## src/rtl/wash_sequencer_pkg.sv

```systemverilog
// Shared types and constants for the washing-machine master sequencer.
// State encodings double as the debug State output value.
package wash_pkg;

   localparam int PHASES   = 6;
   localparam int PH_FILL  = 0;
   localparam int PH_WASH  = 1;
   localparam int PH_DRAIN = 2;
   localparam int PH_RINSE = 3;
   localparam int PH_SPIN  = 4;
   localparam int PH_DRY   = 5;

   localparam logic [3:0] ST_IDLE   = 4'd0;
   localparam logic [3:0] ST_FILL   = 4'd1;
   localparam logic [3:0] ST_WASH   = 4'd2;
   localparam logic [3:0] ST_DRAIN1 = 4'd3;
   localparam logic [3:0] ST_RINSE  = 4'd4;
   localparam logic [3:0] ST_DRAIN2 = 4'd5;
   localparam logic [3:0] ST_SPIN   = 4'd6;
   localparam logic [3:0] ST_DRY    = 4'd7;
   localparam logic [3:0] ST_FINISH = 4'd8;
   localparam logic [3:0] ST_PAUSE  = 4'd9;
   localparam logic [3:0] ST_FAULT  = 4'd10;

   typedef enum logic [3:0] {
      IDLE   = ST_IDLE,
      FILL   = ST_FILL,
      WASH   = ST_WASH,
      DRAIN1 = ST_DRAIN1,
      RINSE  = ST_RINSE,
      DRAIN2 = ST_DRAIN2,
      SPIN   = ST_SPIN,
      DRY    = ST_DRY,
      FINISH = ST_FINISH,
      PAUSE  = ST_PAUSE,
      FAULT  = ST_FAULT
   } state_t;

   // Both drain states share the single drain timer.
   function automatic logic [PHASES-1:0] phaseMask(input state_t s);
      logic [PHASES-1:0] m;
      m = '0;
      case (s)
         FILL:           m[PH_FILL]  = 1'b1;
         WASH:           m[PH_WASH]  = 1'b1;
         DRAIN1, DRAIN2: m[PH_DRAIN] = 1'b1;
         RINSE:          m[PH_RINSE] = 1'b1;
         SPIN:           m[PH_SPIN]  = 1'b1;
         DRY:            m[PH_DRY]   = 1'b1;
         default:        m = '0;
      endcase
      return m;
   endfunction

endpackage

```

## src/rtl/wash_sequencer_if.sv

```systemverilog
// Control, status and phase Start/done handshake between the sequencer
// (master) and the machine side: phase timers plus front panel (slave).
interface wash_if;

   logic                        Go;
   logic                        NoDry;
   logic                        DoorOpen;
   logic [wash_pkg::PHASES-1:0] PhaseDone;
   logic [wash_pkg::PHASES-1:0] PhaseStart;
   logic                        Busy;
   logic                        Paused;
   logic                        CycleDone;
   logic                        Fault;
   logic [3:0]                  State;

   modport master (
      input  Go, NoDry, DoorOpen, PhaseDone,
      output PhaseStart, Busy, Paused, CycleDone, Fault, State
   );

   modport slave (
      output Go, NoDry, DoorOpen, PhaseDone,
      input  PhaseStart, Busy, Paused, CycleDone, Fault, State
   );

endinterface

```

## src/rtl/wash_sequencer_phase_watchdog.sv

```systemverilog
// Per-phase watchdog: counts active, unpaused cycles and saturates at TIMEOUT.
// The flag marks the cycle in which the count reaches TIMEOUT.
module phase_watchdog #(
   parameter int TIMEOUT = 1023,
   parameter int TW      = 10
) (
   input  logic CLK,
   input  logic Reset,
   input  logic clear,
   input  logic enable,
   input  logic hold,
   output logic timeout
);

   logic [TW-1:0] count;

   always_ff @(posedge CLK) begin
      if (Reset || clear)
         count <= '0;
      else if (enable && !hold && count != TW'(TIMEOUT))
         count <= count + 1'b1;
   end

   assign timeout = enable && !hold && (count >= TW'(TIMEOUT - 1));

endmodule

```

## src/rtl/wash_sequencer.sv

```systemverilog
// Master sequencer: steps the phase timers through a full wash cycle,
// pausing while the door is open and faulting when a phase never finishes.
module wash_sequencer
   import wash_pkg::*;
#(
   parameter int RINSE_COUNT = 2,
   parameter int TIMEOUT     = 1023,
   parameter int TW          = 10
) (
   input logic    CLK,
   input logic    Reset,
   wash_if.master bus
);

   state_t            state;
   state_t            stateNext;
   state_t            resumeState;
   logic [2:0]        rinseCnt;
   logic              skipDry;
   logic [PHASES-1:0] activeMask;
   logic              activeDone;
   logic              timeout;
   logic              wdClear;
   logic              wdEnable;
   logic              wdHold;

   assign activeMask = phaseMask(state);
   assign activeDone = |(bus.PhaseDone & activeMask);

   // A done on the active phase outranks both the door and the watchdog.
   always_comb begin
      stateNext      = state;
      bus.PhaseStart = activeMask;
      bus.Busy       = (state != IDLE) && (state != FAULT);
      bus.Paused     = (state == PAUSE);
      bus.CycleDone  = (state == FINISH);
      bus.Fault      = (state == FAULT);
      bus.State      = state;
      case (state)
         IDLE: if (bus.Go && !bus.DoorOpen) stateNext = FILL;
         FILL, WASH, DRAIN1, RINSE, DRAIN2, SPIN, DRY: begin
            if (activeDone) begin
               case (state)
                  FILL:    stateNext = WASH;
                  WASH:    stateNext = DRAIN1;
                  DRAIN1:  stateNext = RINSE;
                  RINSE:   stateNext = DRAIN2;
                  DRAIN2:  stateNext = (rinseCnt > 3'd1) ? RINSE : SPIN;
                  SPIN:    stateNext = skipDry ? FINISH : DRY;
                  default: stateNext = FINISH;
               endcase
            end else if (bus.DoorOpen)
               stateNext = PAUSE;
            else if (timeout)
               stateNext = FAULT;
         end
         FINISH:  stateNext = IDLE;
         PAUSE:   if (!bus.DoorOpen) stateNext = resumeState;
         FAULT:   stateNext = FAULT;
         default: stateNext = IDLE;
      endcase
   end

   always_ff @(posedge CLK) begin
      if (Reset) begin
         state       <= IDLE;
         resumeState <= IDLE;
         rinseCnt    <= '0;
         skipDry     <= 1'b0;
      end else begin
         state <= stateNext;
         if (state == IDLE && stateNext == FILL) begin
            rinseCnt <= 3'(RINSE_COUNT);
            skipDry  <= bus.NoDry;
         end
         if (state == DRAIN2 && activeDone)
            rinseCnt <= rinseCnt - 3'd1;
         if (stateNext == PAUSE && state != PAUSE)
            resumeState <= state;
      end
   end

   // Entering PAUSE keeps the count; every other state entry restarts it.
   assign wdClear  = (stateNext != state) && (stateNext != PAUSE);
   assign wdEnable = |activeMask;
   assign wdHold   = (state == PAUSE);

   phase_watchdog #(
      .TIMEOUT (TIMEOUT),
      .TW      (TW)
   ) watchdog (
      .CLK     (CLK),
      .Reset   (Reset),
      .clear   (wdClear),
      .enable  (wdEnable),
      .hold    (wdHold),
      .timeout (timeout)
   );

endmodule

```

## src/flat_wrapper.sv

```systemverilog
// flat-port wrapper written by rule: the top's interface ports become plain ports
module wash_sequencer_flat import wash_pkg::*;
#(
   parameter int RINSE_COUNT = 2,
   parameter int TIMEOUT     = 1023,
   parameter int TW          = 10
)
  (CLK, Reset, bus_Go, bus_NoDry, bus_DoorOpen, bus_PhaseDone, bus_PhaseStart, bus_Busy, bus_Paused, bus_CycleDone, bus_Fault, bus_State);
  wash_if bus_i ();
  input logic CLK;
  input logic Reset;
  input wire logic [$bits(bus_i.Go)-1:0] bus_Go;
  input wire logic [$bits(bus_i.NoDry)-1:0] bus_NoDry;
  input wire logic [$bits(bus_i.DoorOpen)-1:0] bus_DoorOpen;
  input wire logic [$bits(bus_i.PhaseDone)-1:0] bus_PhaseDone;
  output wire logic [$bits(bus_i.PhaseStart)-1:0] bus_PhaseStart;
  output wire logic [$bits(bus_i.Busy)-1:0] bus_Busy;
  output wire logic [$bits(bus_i.Paused)-1:0] bus_Paused;
  output wire logic [$bits(bus_i.CycleDone)-1:0] bus_CycleDone;
  output wire logic [$bits(bus_i.Fault)-1:0] bus_Fault;
  output wire logic [$bits(bus_i.State)-1:0] bus_State;
  assign bus_i.Go = bus_Go;
  assign bus_i.NoDry = bus_NoDry;
  assign bus_i.DoorOpen = bus_DoorOpen;
  assign bus_i.PhaseDone = bus_PhaseDone;
  assign bus_PhaseStart = bus_i.PhaseStart;
  assign bus_Busy = bus_i.Busy;
  assign bus_Paused = bus_i.Paused;
  assign bus_CycleDone = bus_i.CycleDone;
  assign bus_Fault = bus_i.Fault;
  assign bus_State = bus_i.State;
  wash_sequencer #(.RINSE_COUNT(RINSE_COUNT), .TIMEOUT(TIMEOUT), .TW(TW)) u_core (.CLK(CLK), .Reset(Reset), .bus(bus_i));
endmodule
```

## config.mk

```make
export PLATFORM = ihp-sg13g2
export DESIGN_NAME = wash_sequencer_flat
export DESIGN_NICKNAME = d
export VERILOG_FILES = /design/src/rtl/wash_sequencer_pkg.sv /design/src/rtl/wash_sequencer_if.sv /design/src/rtl/wash_sequencer_phase_watchdog.sv /design/src/rtl/wash_sequencer.sv /design/src/flat_wrapper.sv
export SDC_FILE = /design/constraint.sdc
export NUM_CORES = 1
export LEC_CHECK = 0
export BUFFER_PORTS_ARGS = -buffer_cell sg13g2_buf_4
export CELL_PAD_IN_SITES_DETAIL_PLACEMENT = 1
export CELL_PAD_IN_SITES_GLOBAL_PLACEMENT = 1
export CORE_ASPECT_RATIO = 0.9
export CORE_MARGIN = 22
export CORE_UTILIZATION = 35
export DETAILED_ROUTE_END_ITERATION = 12
export GPL_ROUTABILITY_DRIVEN = 0
export PLACE_DENSITY_LB_ADDON = 0.1
export SYNTH_ARGS = -nofsm -noshare
export SYNTH_HDL_FRONTEND = slang
export SYNTH_SLANG_ARGS = --single-unit
```

## constraint.sdc

```tcl
create_clock -name CLK -period 1.9 [get_ports CLK]
set_clock_uncertainty 0.2 [all_clocks]
set_input_delay 0.19 -clock CLK [delete_from_list [all_inputs] [get_ports CLK]]
set_output_delay 0.19 -clock CLK [all_outputs]
set_load 0.01 [all_outputs]
```

---- After elaboration in Yosys (flattened, before gate mapping) ----
Cells that the tools add are included.
word-level totals
  register bits after elaboration ......... 22
  latch bits .............................. 0
  output and inout bits ................... 14
  logic and storage cells ................. 63
  input port bits ......................... 11
  memories kept ........................... 0
  memory bits (writable) .................. 0
  bits in read-only memories .............. 0
operators by class
  div/mod/pow operators ................... 0
  bitwise operators ....................... 1
  reductions and logical operators ........ 19
  add/sub/neg operators ................... 2
  muxes and demuxes ....................... 17
  multipliers ............................. 0
  shifts and indexed selects .............. 0
  equality and inequality tests ........... 17
  order comparisons ....................... 2
operator list
  cell                                                           number
  two-way mux 4 bit                                              6
  one-hot mux 4 bit (6 select lines)                             1
  equality test 4 x 3 -> 1 bit, second input constant            4
  equality test 4 bit, second input constant                     4
  one-hot mux 4 bit (4 select lines)                             1
  inequality test 4 bit, second input constant                   3
  OR reduction 6 bit                                             2
  adder 10 x 1 -> 10 bit, second input constant                  1
  greater-or-equal comparator 10 bit, second input constant      1
  inequality test 10 bit, second input constant                  1
  logical AND 1 bit                                              9
  equality test 4 x 1 -> 1 bit, second input constant            2
  equality test 4 x 2 -> 1 bit, second input constant            2
  OR reduction 7 bit                                             1
  AND 6 bit                                                      1
  two-way mux 1 bit                                              6
  two-way mux 3 bit                                              2
  logical NOT 4 bit                                              1
  inequality test 4 bit                                          1
  nonzero test 4 bit                                             1
  greater-than comparator 3 x 1 -> 1 bit, second input constant  1
  subtractor 3 x 1 -> 3 bit, second input constant               1
  logical NOT 1 bit                                              2
  two-way mux 2 bit                                              1
  other kinds (3)                                                3

---- Longest topological paths before layout ----
Gate-level depths: netlist of the first run.
  depth after elaboration ................. 14
  gate-level depth with buffers ........... 11
  depth with buffers taken out ............ 8

---- Cells and area by module ----
From an unflattened synthesis of the first run, not the netlist that was laid out.
unflattened totals
  cell total of the unflattened synthesis .. 211
  area total of the unflattened synthesis .. 2,944.8 um^2
by module, submodules not included
  module          instances  sequential area each (um^2)  area each (um^2)  cells an instance
  wash_sequencer  1          587.9                        1,966.8           149
  phase_watchdog  1          489.9                        978.0             62

---- Least setup slack after synthesis of the first run ----
No wires, ideal clock.
  path kind ............................... register to register
  from .................................... register u_core.state[0], in the netlist u_core.bus.State[0]
  to ...................................... register u_core.watchdog.count[0]
  period minus slack after synthesis ...... 1,686 ps
  data arrival time ....................... 1,359 ps
  setup slack ............................. 214 ps
  cell stages (with the launch flop) ...... 12
  setup time .............................. 127 ps
  data required time ...................... 1,573 ps
  path through ............................ dfrbpq_1 or2_1 buf_4 a21oi_2 or3_1 buf_4 o21ai_1 a21oi_2 nor4_2 a22oi_1 buf_4 nor3_2
on the way
  cells in the longest elaborated chain, start to end .. 13
  elaborated cells on any way between the ends .. 36
  classes of those cells .................. eq/ne: 11; mux: 13; bitwise: 1; reduce/logical: 11
RTL lines
  what                                                                          line                                                                      RTL
  start, declared                                                               wash_sequencer.sv:15                                                      state_t state;
  start signal, assigned                                                        wash_sequencer.sv:71                                                      state <= stateNext;
  equality test 4 x 2 -> 1 bit or equality test 4 x 3 -> 1 bit (tied branches)  wash_sequencer_pkg.sv:43, wash_sequencer.sv:39, wash_sequencer.sv:43
  OR reduction 2 bit                                                            wash_sequencer_pkg.sv:43                                                  case (s)
  two-way mux 1 bit                                                             wash_sequencer_pkg.sv:43
  OR reduction 6 bit                                                            wash_sequencer.sv:85                                                      assign wdEnable = |activeMask;
  logical AND 1 bit                                                             wash_sequencer_phase_watchdog.sv:20, wash_sequencer_phase_watchdog.sv:24
  logical AND 1 bit                                                             wash_sequencer_phase_watchdog.sv:24                                       assign timeout = enable && !hold && (count >= TW'(TIMEOUT - 1));
  two-way mux 4 bit                                                             wash_sequencer.sv:54                                                      else if (timeout)
  two-way mux 4 bit                                                             wash_sequencer.sv:52                                                      end else if (bus.DoorOpen)
  two-way mux 4 bit                                                             wash_sequencer.sv:42                                                      if (activeDone) begin
  one-hot mux 4 bit (4 select lines)                                            wash_sequencer.sv:39                                                      case (state)
  inequality test 4 bit                                                         wash_sequencer.sv:84                                                      assign wdClear = (stateNext != state) && (stateNext != PAUSE);
  logical AND 1 bit                                                             wash_sequencer.sv:84
  logical OR 1 bit                                                              wash_sequencer_phase_watchdog.sv:18                                       if (Reset || clear)
  end signal, assigned                                                          wash_sequencer_phase_watchdog.sv:21                                       count <= count + 1'b1;
  end, declared                                                                 wash_sequencer_phase_watchdog.sv:15                                       logic [TW-1:0] count;
Parallel ways exist; a longest one is shown, timed or not.
A chain may end at the register's enable or synchronous reset.

---- Final worst setup path of the first run ----
  from .................................... register u_core.state[2], in the netlist u_core.bus.State[2]
  to ...................................... register u_core.watchdog.count[1]
The elaborated chain is that of the path after synthesis.

==> reports/qor.txt, run 1 <==
Pre-CTS WS - -7.11 ps
Avg Cell Area, Syn - 14.7 µm²
Share of total power in the clock network - 19.4%
Worst path required time - 1780 ps
Detail Route Metal3 WL - 3110 µm
Remaining DRCs - 0
Pleak - 0.253 µW
Worst skew pair latency - 190 ps
Cell Int Power - 850 µW
Maximum fanout along the worst path - 8
Combinational Power Share - 20.6%
Sequential fraction of the synthesis area - 36.7%
TAP cells - 0
Startpoint Class - flip-flop
GRT overflow - 0
Post-Synthesis Cells - 200
Final period utilization - 94.3%
Max Cap Viol - 0
Net switching power figure - 239 µW
Post-layout net count - 299
DR iter-0 viols - 57
Overall routing resource usage - 4.99%
Share of cells above drive strength 1 - 24.7%
Most used DFF post-synth - dfrbpq_1
Input/output buffers - 24
Busiest metal layer after global routing - Metal2
Starting Density - 36.6%
Cells along the critical path - and2_2 > and3_1 > or3_2 > buf_1 > o21ai_1 > nand3_1 > and3_1 > a22oi_1 > buf_2 > nor2_1
Final setup viols - 0
# IOs - 25
WL final - 6640 µm
Worst setup path startpoint - u_core.bus.State[2]
CTS Sinks - 22
Final hold viol count - 0
Largest net degree at the start of global routing - 9
Vias - 1576
Reg2reg start - u_core.bus.State[2]
Yosys cell types - 38
Slew HR - 90.3%
Setup TNS - 0 ps
Pins over their fanout limit - 0
Drt wl/cell - 23.1 µm
Area Overhead vs Synth - 28.9%
CP endpoint kind - flip-flop
CTS buffer count - 5
GR Util Metal3 - 8.78%
Worst Setup Path Type - reg2reg
Hpwl dp - 5290 µm
# rows - 22
CTS H-tree lvls - 2
Critical-path top delay cell - dfrbpq_2
PD cells - 288 nW/µm²
CTS tree - built
Status - complete, no violations
Antenna cells - 0
Die Height - 131 µm
Total iterations of the first detailed-routing run - 4
Hold_sp - u_core.watchdog.count[9]
Number of global-route vias before repair - 1713
Core area - 8020 µm²
Peak supply drop - 2760 µV
Syn. warnings - 1
First-pass GRT wire length - 10400 µm
Reg clk slew, reported paths - 50 ps
Die area - 18400 µm²
Sequential share of power - 60.0%
Wire length on Metal2 - 3450 µm
CTS Buffer Depth - 2
Root buffer cell - buf_4
Die W - 141 µm
Fin. max-slew vios - 0
Syn Std Cell Area - 2940 µm²
Min cycle time layout - 1790 ps
Post-route antenna net violation count - 0
Fmax achieved - 0.558 GHz
Routed length on Metal4 - 81 µm
Initial antenna violation count - 0
Hold WC Path Type - reg2reg
Setup WS post-layout - 108 ps
Most Frequent Cell on Critical Path - and3_1
Sw Ratio - 22.0%
GR Util Metal2 - 11.5%
#FFs+latches synth - 22
Critical path arrival - 1670 ps
Actual slew at the worst max-slew pin - 243 ps
GRT Metal4 Usage - 0%
Critical Path Max Stage Delay - 230 ps
Via-to-Cell Ratio - 5.47
==> power by group through the flow <==
| stage | combinational [µW] | sequential (µW) | clock, µW |
|---|---|---|---|
| floorplan | 136 | 656 | 0 |
| global placement | 201 | 660 | 0 |
| detailed placement | 200 | 660 | 0 |
| CTS | 206 | 652 | 220 |
| global route | 248 | 653 | 237 |
| finish | 225 | 653 | 211 |
==> state kept, by name, summed over array words and instances, names as in the netlist <==
signal	flops
u_core.resumeState	4
u_core.skipDry	1
u_core.rinseCnt	3
u_core.watchdog.count	10
u_core.bus.State	4
==> per-layer routing <==
layer	vias up	part of all wire [%]
Metal5	-	0
Metal4	0	1.2
Metal3	15	47
Metal2	695	52
Metal1	866	-
==> Yosys cell counts (5+ instances only) <==
cell type / n / area share (%)
nor2_1: 29 / 7.2
dfrbpq_1: 22 / 37
nor3_1: 17 / 5.3
nand2_1: 12 / 3.0
a21oi_1: 10 / 3.1
inv_1: 8 / 1.5
nor2b_1: 8 / 2.5
xnor2_1: 8 / 4.0
o21ai_1: 7 / 2.2
nand3_1: 6 / 1.9
a221oi_1: 5 / 2.5
nand2b_1: 5 / 1.5
nand3b_1: 5 / 2.2
==> kinds of logic after synthesis <==
logic type      Yosys count  share of synthesized area (%)
compound gates           29                           10.8
xor+xnor                 11                           5.44
buf+inv                  19                           7.54
flops                    22                           36.7
mux                       2                           1.30
other cells               1                          0.247
simple gates            116                           38.0
==> cell type report <==
type	instances	area, µm²
Clock buffer	5	72.6
Clock inverter	2	10.9
Fill cell	599	4240
Inverter	8	45.4
Multi-Input combinational cell	158	1670
Sequential cell	22	1090
Tie cell	22	160
Timing Repair Buffer	71	744
==> cell usage in the layout (no fill, tap or decap), drive strengths merged, types with 2 or more instances in the layout <==
cell    instances
a21o            2
nand4           4
tiehi          22
buf            75
xnor2           8
nand2          12
nor2           30
or2             6
xor2            3
nand2b          8
mux2            2
dfrbpq         22
nand3           6
nor2b           9
inv            10
nand3b          5
nor3           21
and2            4
a21oi          13
a221oi          5
nor4            5
o21ai           7
a22oi           2
and3            3
==> critical path: cells and delay by family (launching register included) <==
| family | cells | cell delay [ps] |
|---|---|---|
| AOI/OAI and AO/OA | 2 | 290 |
| buffers and inverters | 2 | 250 |
| DFF | 1 | 230 |
| and+or+nand+nor | 6 | 700 |
==> what timing repair did <==
item | 4_1_cts | 5_1_grt
gates cloned | 0 | 0
resized for setup | 6 | 17
setup buffers | 2 | 12
pin swaps | 4 | 12
hold endpoints to repair | 1 | 0
hold buffers | 1 | 0
endpoints found under the setup margin | 9 | 14
==> through the flow <==
stage / hold slack [ps] / power (µW) / area (µm²) / instances / utilization (%)
final: 94.0 / 1090 / 3790 / 288 / 47.2
after global routing: 125 / 1140 / 3790 / 288 / 47.2
after CTS: 103 / 1080 / 3640 / 277 / 45.4
after detailed placement: 87.5 / 860 / 3510 / 267 / 43.8
after global placement: 84.4 / 861 / 3510 / 267 / 43.8
after floorplan: 53.3 / 792 / 3090 / 221 / -
==> path summary, 6_finish.rpt <==
kind	endpoint	slack [ps]	depth (start not counted)
worst max register to register	u_core.watchdog.count[1]	110	10
worst max-delay path	u_core.watchdog.count[1]	110	10
worst min register to register	u_core.watchdog.count[9]	90	2
worst min-delay path	u_core.watchdog.count[9]	90	2
No activity file was read; power rests on OpenSTA's default activity.
==> inputs of run 2 (changes only) <==
Settings changed: ABC_AREA from default to 1, TNS_END_PERCENT from default to 10.
==> reports/qor.txt, run 2 <==
Largest cells by area after synthesis - dfrbpq_1 (39%), nand2_1 (11%), nand2_2 (6.3%), a21oi_1 (5.9%), nand3_1 (5.5%) (was dfrbpq_1 (37%), nor2_1 (7.2%), nor3_1 (5.3%), xnor2_1 (4.0%), buf_8 (3.2%))
Pleak - 0.247 µW (was 0.253 µW)
Die Height - 129 µm (was 131 µm)
Dpl cells - 271 (was 267)
Post-layout net count - 303 (was 299)
Simple-Gate Fraction of Synth Area - 40.9% (was 38.0%)
WL final - 6320 µm (was 6640 µm)
Compound-Gate Fraction of Synth Area - 10.6% (was 10.8%)
Tot Pwr - 957 µW (was 1090 µW)
Most used DFF post-synth - dfrbpq_1 (unchanged)
Avg Cell Area, Syn - 13.0 µm² (was 14.7 µm²)
DR iter-0 viols - 43 (was 57)
Vias - 1538 (was 1576)
Critical path arrival - 1660 ps (was 1670 ps)
Final setup viols - 0 (unchanged)
Fmax achieved - 0.560 GHz (was 0.558 GHz)
CTS Buffer Depth - 2 (unchanged)
Remaining DRCs - 0 (unchanged)
Pins over their fanout limit - 0 (unchanged)
Status - complete, no violations (unchanged)
Sw Ratio - 18.3% (was 22.0%)
PD cells - 264 nW/µm² (was 288 nW/µm²)
Post-synth top cells - nand2_1 (42), dfrbpq_1 (22), a21oi_1 (18), nor2_1 (18), nand3_1 (17) (was nor2_1 (29), dfrbpq_1 (22), nor3_1 (17))
Syn Std Cell Area - 2790 µm² (was 2940 µm²)
# rows - 22 (unchanged)
Die W - 138 µm (was 141 µm)
Post-route antenna net violation count - 0 (unchanged)
Min cycle time layout - 1790 ps (about the same)
Reg clk slew, reported paths - 50 ps (about the same)
Via-to-Cell Ratio - 5.27 (was 5.47)
Filler cells - 599 (unchanged)
Mux contribution to synthesized area - 0% (was 1.30%)
# IOs - 25 (unchanged)
Post-synth top area share - 38.7% (was 36.7%)
Most Frequent Cell on Critical Path - nand2_2 (was and3_1)
Input/output buffers - 24 (unchanged)
Core area - 7780 µm² (was 8020 µm²)
Cell with the most instances after synthesis - nand2_1 (was nor2_1)
CP endpoint kind - flip-flop (unchanged)
Cells along the critical path - inv_4 > nor2_2 > nand2_2 > nand2_2 > a21oi_2 > nand2_2 > nor2_2 > nand2_2 > nand2_2 > and2_1 > nand2_1 > nor2_2 > nand3_1 > nand2_1 > nand2_2 > buf_8 > nor2b_1 (was and2_2 > and3_1 > or3_2 > buf_1 > o21ai_1 > nand3_1 > and3_1 > a22oi_1 > buf_2 > nor2_1)
Final hold viol count - 0 (unchanged)
#FFs+latches synth - 22 (unchanged)
Max Cap Viol - 0 (unchanged)
Slew HR - 92.1% (was 90.3%)
Antenna cells - 0 (unchanged)
R2r setup slk - 110 ps (about the same)
Yosys cell types - 26 (was 38)
Maximum fanout along the worst path - 6 (was 8)
First-pass GRT wire length - 10200 µm (was 10400 µm)
Largest family of logic cells by synthesized area - simple AND/OR/NAND/NOR gates (unchanged)
Top cell type by total area after synthesis - dfrbpq_1 (unchanged)
Largest register FFs - 10 (unchanged)
Actual slew at the worst max-slew pin - 199 ps (was 243 ps)
Sequential fraction of the synthesis area - 38.7% (was 36.7%)
Post-synthesis xor/xnor area fraction - 3.13% (was 5.44%)
Worst skew pair latency - 190 ps (about the same)
GRT overflow - 0 (unchanged)
Peak supply drop - 2130 µV (was 2760 µV)
Area Overhead vs Synth - 29.9% (was 28.9%)
Combinational Power Share - 11.0% (was 20.6%)
Hold WC Path Type - in2reg (was reg2reg)
Critical-path top delay cell - dfrbpq_2 (unchanged)
Commonest non-fill, non-tap cell in the layout - nand2_1 (was buf_1)
Fin. max-slew vios - 0 (unchanged)
Critical Path Max Stage Delay - 240 ps (was 230 ps)
Hpwl dp - 5090 µm (was 5290 µm)
Root buffer cell - buf_4 (unchanged)
Number of global-route vias before repair - 1672 (was 1713)
Setup TNS - 0 ps (unchanged)
CTS Sinks - 22 (unchanged)
Net switching power figure - 175 µW (was 239 µW)
Leading cell types in the layout, fill and taps excluded - nand2_1 (37), buf_4 (29), buf_1 (25), tiehi (22), nand2_2 (21) (was buf_1 (36), buf_4 (34), nor2_1 (27), tiehi (22), dfrbpq_1 (18))
Die area - 17800 µm² (was 18400 µm²)
Placed instance area - 3350 µm² (was 3510 µm²)
Total iterations of the first detailed-routing run - 4 (unchanged)
CTS buffer count - 5 (unchanged)
Final Cell Area - 3620 µm² (was 3790 µm²)
Share of total power in the clock network - 22.4% (was 19.4%)
TAP cells - 0 (unchanged)
Overall routing resource usage - 5.13% (was 4.99%)
Worst Setup Path Type - reg2reg (unchanged)
Most flops, register - u_core.watchdog.count (unchanged)
Share of cells above drive strength 1 - 27.1% (was 24.7%)
Sequential share of power - 66.6% (was 60.0%)
Drt wl/cell - 21.6 µm (was 23.1 µm)
Setup repair after global routing missed its margin - yes
Cell Int Power - 782 µW (was 850 µW)
CTS H-tree lvls - 2 (unchanged)
Starting Density - 35.8% (was 36.6%)
Largest net degree at the start of global routing - 9 (unchanged)
Startpoint Class - flip-flop (unchanged)
Worst path required time - 1770 ps (was 1780 ps)
Final period utilization - 94.0% (was 94.3%)
Final Non-Filler Cells - 292 (was 288)
Initial antenna violation count - 0 (unchanged)
CTS tree - built (unchanged)
Syn. warnings - 1 (unchanged)
Post-Synthesis Cells - 214 (was 200)
[run 2: cell types whose count changed in the layout (fill, tap and decap cells not counted), sizes merged, moves of 6 or more]
cell / delta
nand2: +46
buf: -19
nand3: +11
nand2b: -6
a21oi: +7
or2: -6
inv: +14
nor3: -15
nor2b: +9
[run 2: final timing paths]
| kind | startpoint | endpoint | depth (start not counted) |
|---|---|---|---|
| hold / removal | Reset | u_core.skipDry | 4 |
| setup reg to reg | u_core.bus.State[2] | u_core.watchdog.count[2] | 17 |
| hold reg to reg | u_core.resumeState[3] | u_core.resumeState[3] | 2 |
| setup / recovery | u_core.bus.State[2] | u_core.watchdog.count[2] | 17 |
[run 2: per-layer routing]
layer / track usage [%] / part of all wire [%] / wire [µm]
Metal2: 12.5 / 52 / 3290
Metal3: 8.56 / 47 / 3000
Metal4: 0 / 0.46 / 29
Metal5: 0 / 0 / 0
[run 2: worst max-delay path, delay by kind of cell (launching register included)]
family                 cells  cell delay (ps)
buffers and inverters      2              150
flip-flops                 1              240
AO/OA/AOI/OAI              1               90
AND/OR/NAND/NOR           14              990
[run 2: cell families after synthesis]
| logic type | Yosys count |
|---|---|
| AO/OA/AOI/OAI | 31 |
| XOR/XNOR | 6 |
| buffers and inverters | 24 |
| flip-flops | 22 |
| other | 1 |
| AND/OR/NAND/NOR | 130 |
[run 2: what timing repair did]
action                                  4_1_cts  5_1_grt
hold buffers                                  1        0
gates cloned                                  0        0
pin swaps                                     0        8
setup buffers                                 0       13
endpoints found under the setup margin        6       13
resized for setup                             1       18
hold endpoints to repair                      1        0
[run 2: power groups by stage]
stage	Sequential, µW	Clock (µW)	Combinational (µW)
2_1_floorplan	644	0	54.8
3_3_place_gp	645	0	88.6
3_5_place_dp	645	0	89.4
4_1_cts	636	222	91.2
5_1_grt	637	239	117
6_report	638	214	105
[run 2: area by class of cell]
type	count	area [µm²]	area share, %
clock inverters	2	10.9	0.301
clock buffers	5	72.6	2.00
multi-input cells	167	1550	42.9
inverters	22	145	4.01
flip-flops and latches	22	1090	30.0
repair buffers	52	593	16.4
tie cells	22	160	4.41
[run 2: stage by stage]
stage	utilization [%]	hold WS [ps]	setup slack (ps)
6_report	46.5	75.3	113
4_1_cts	44.4	76.6	23.0
3_3_place_gp	43.1	78.0	-2.34
3_5_place_dp	43.1	78.4	-12.0
5_1_grt	46.5	82.5	-57.4
2_1_floorplan	-	60.2	256
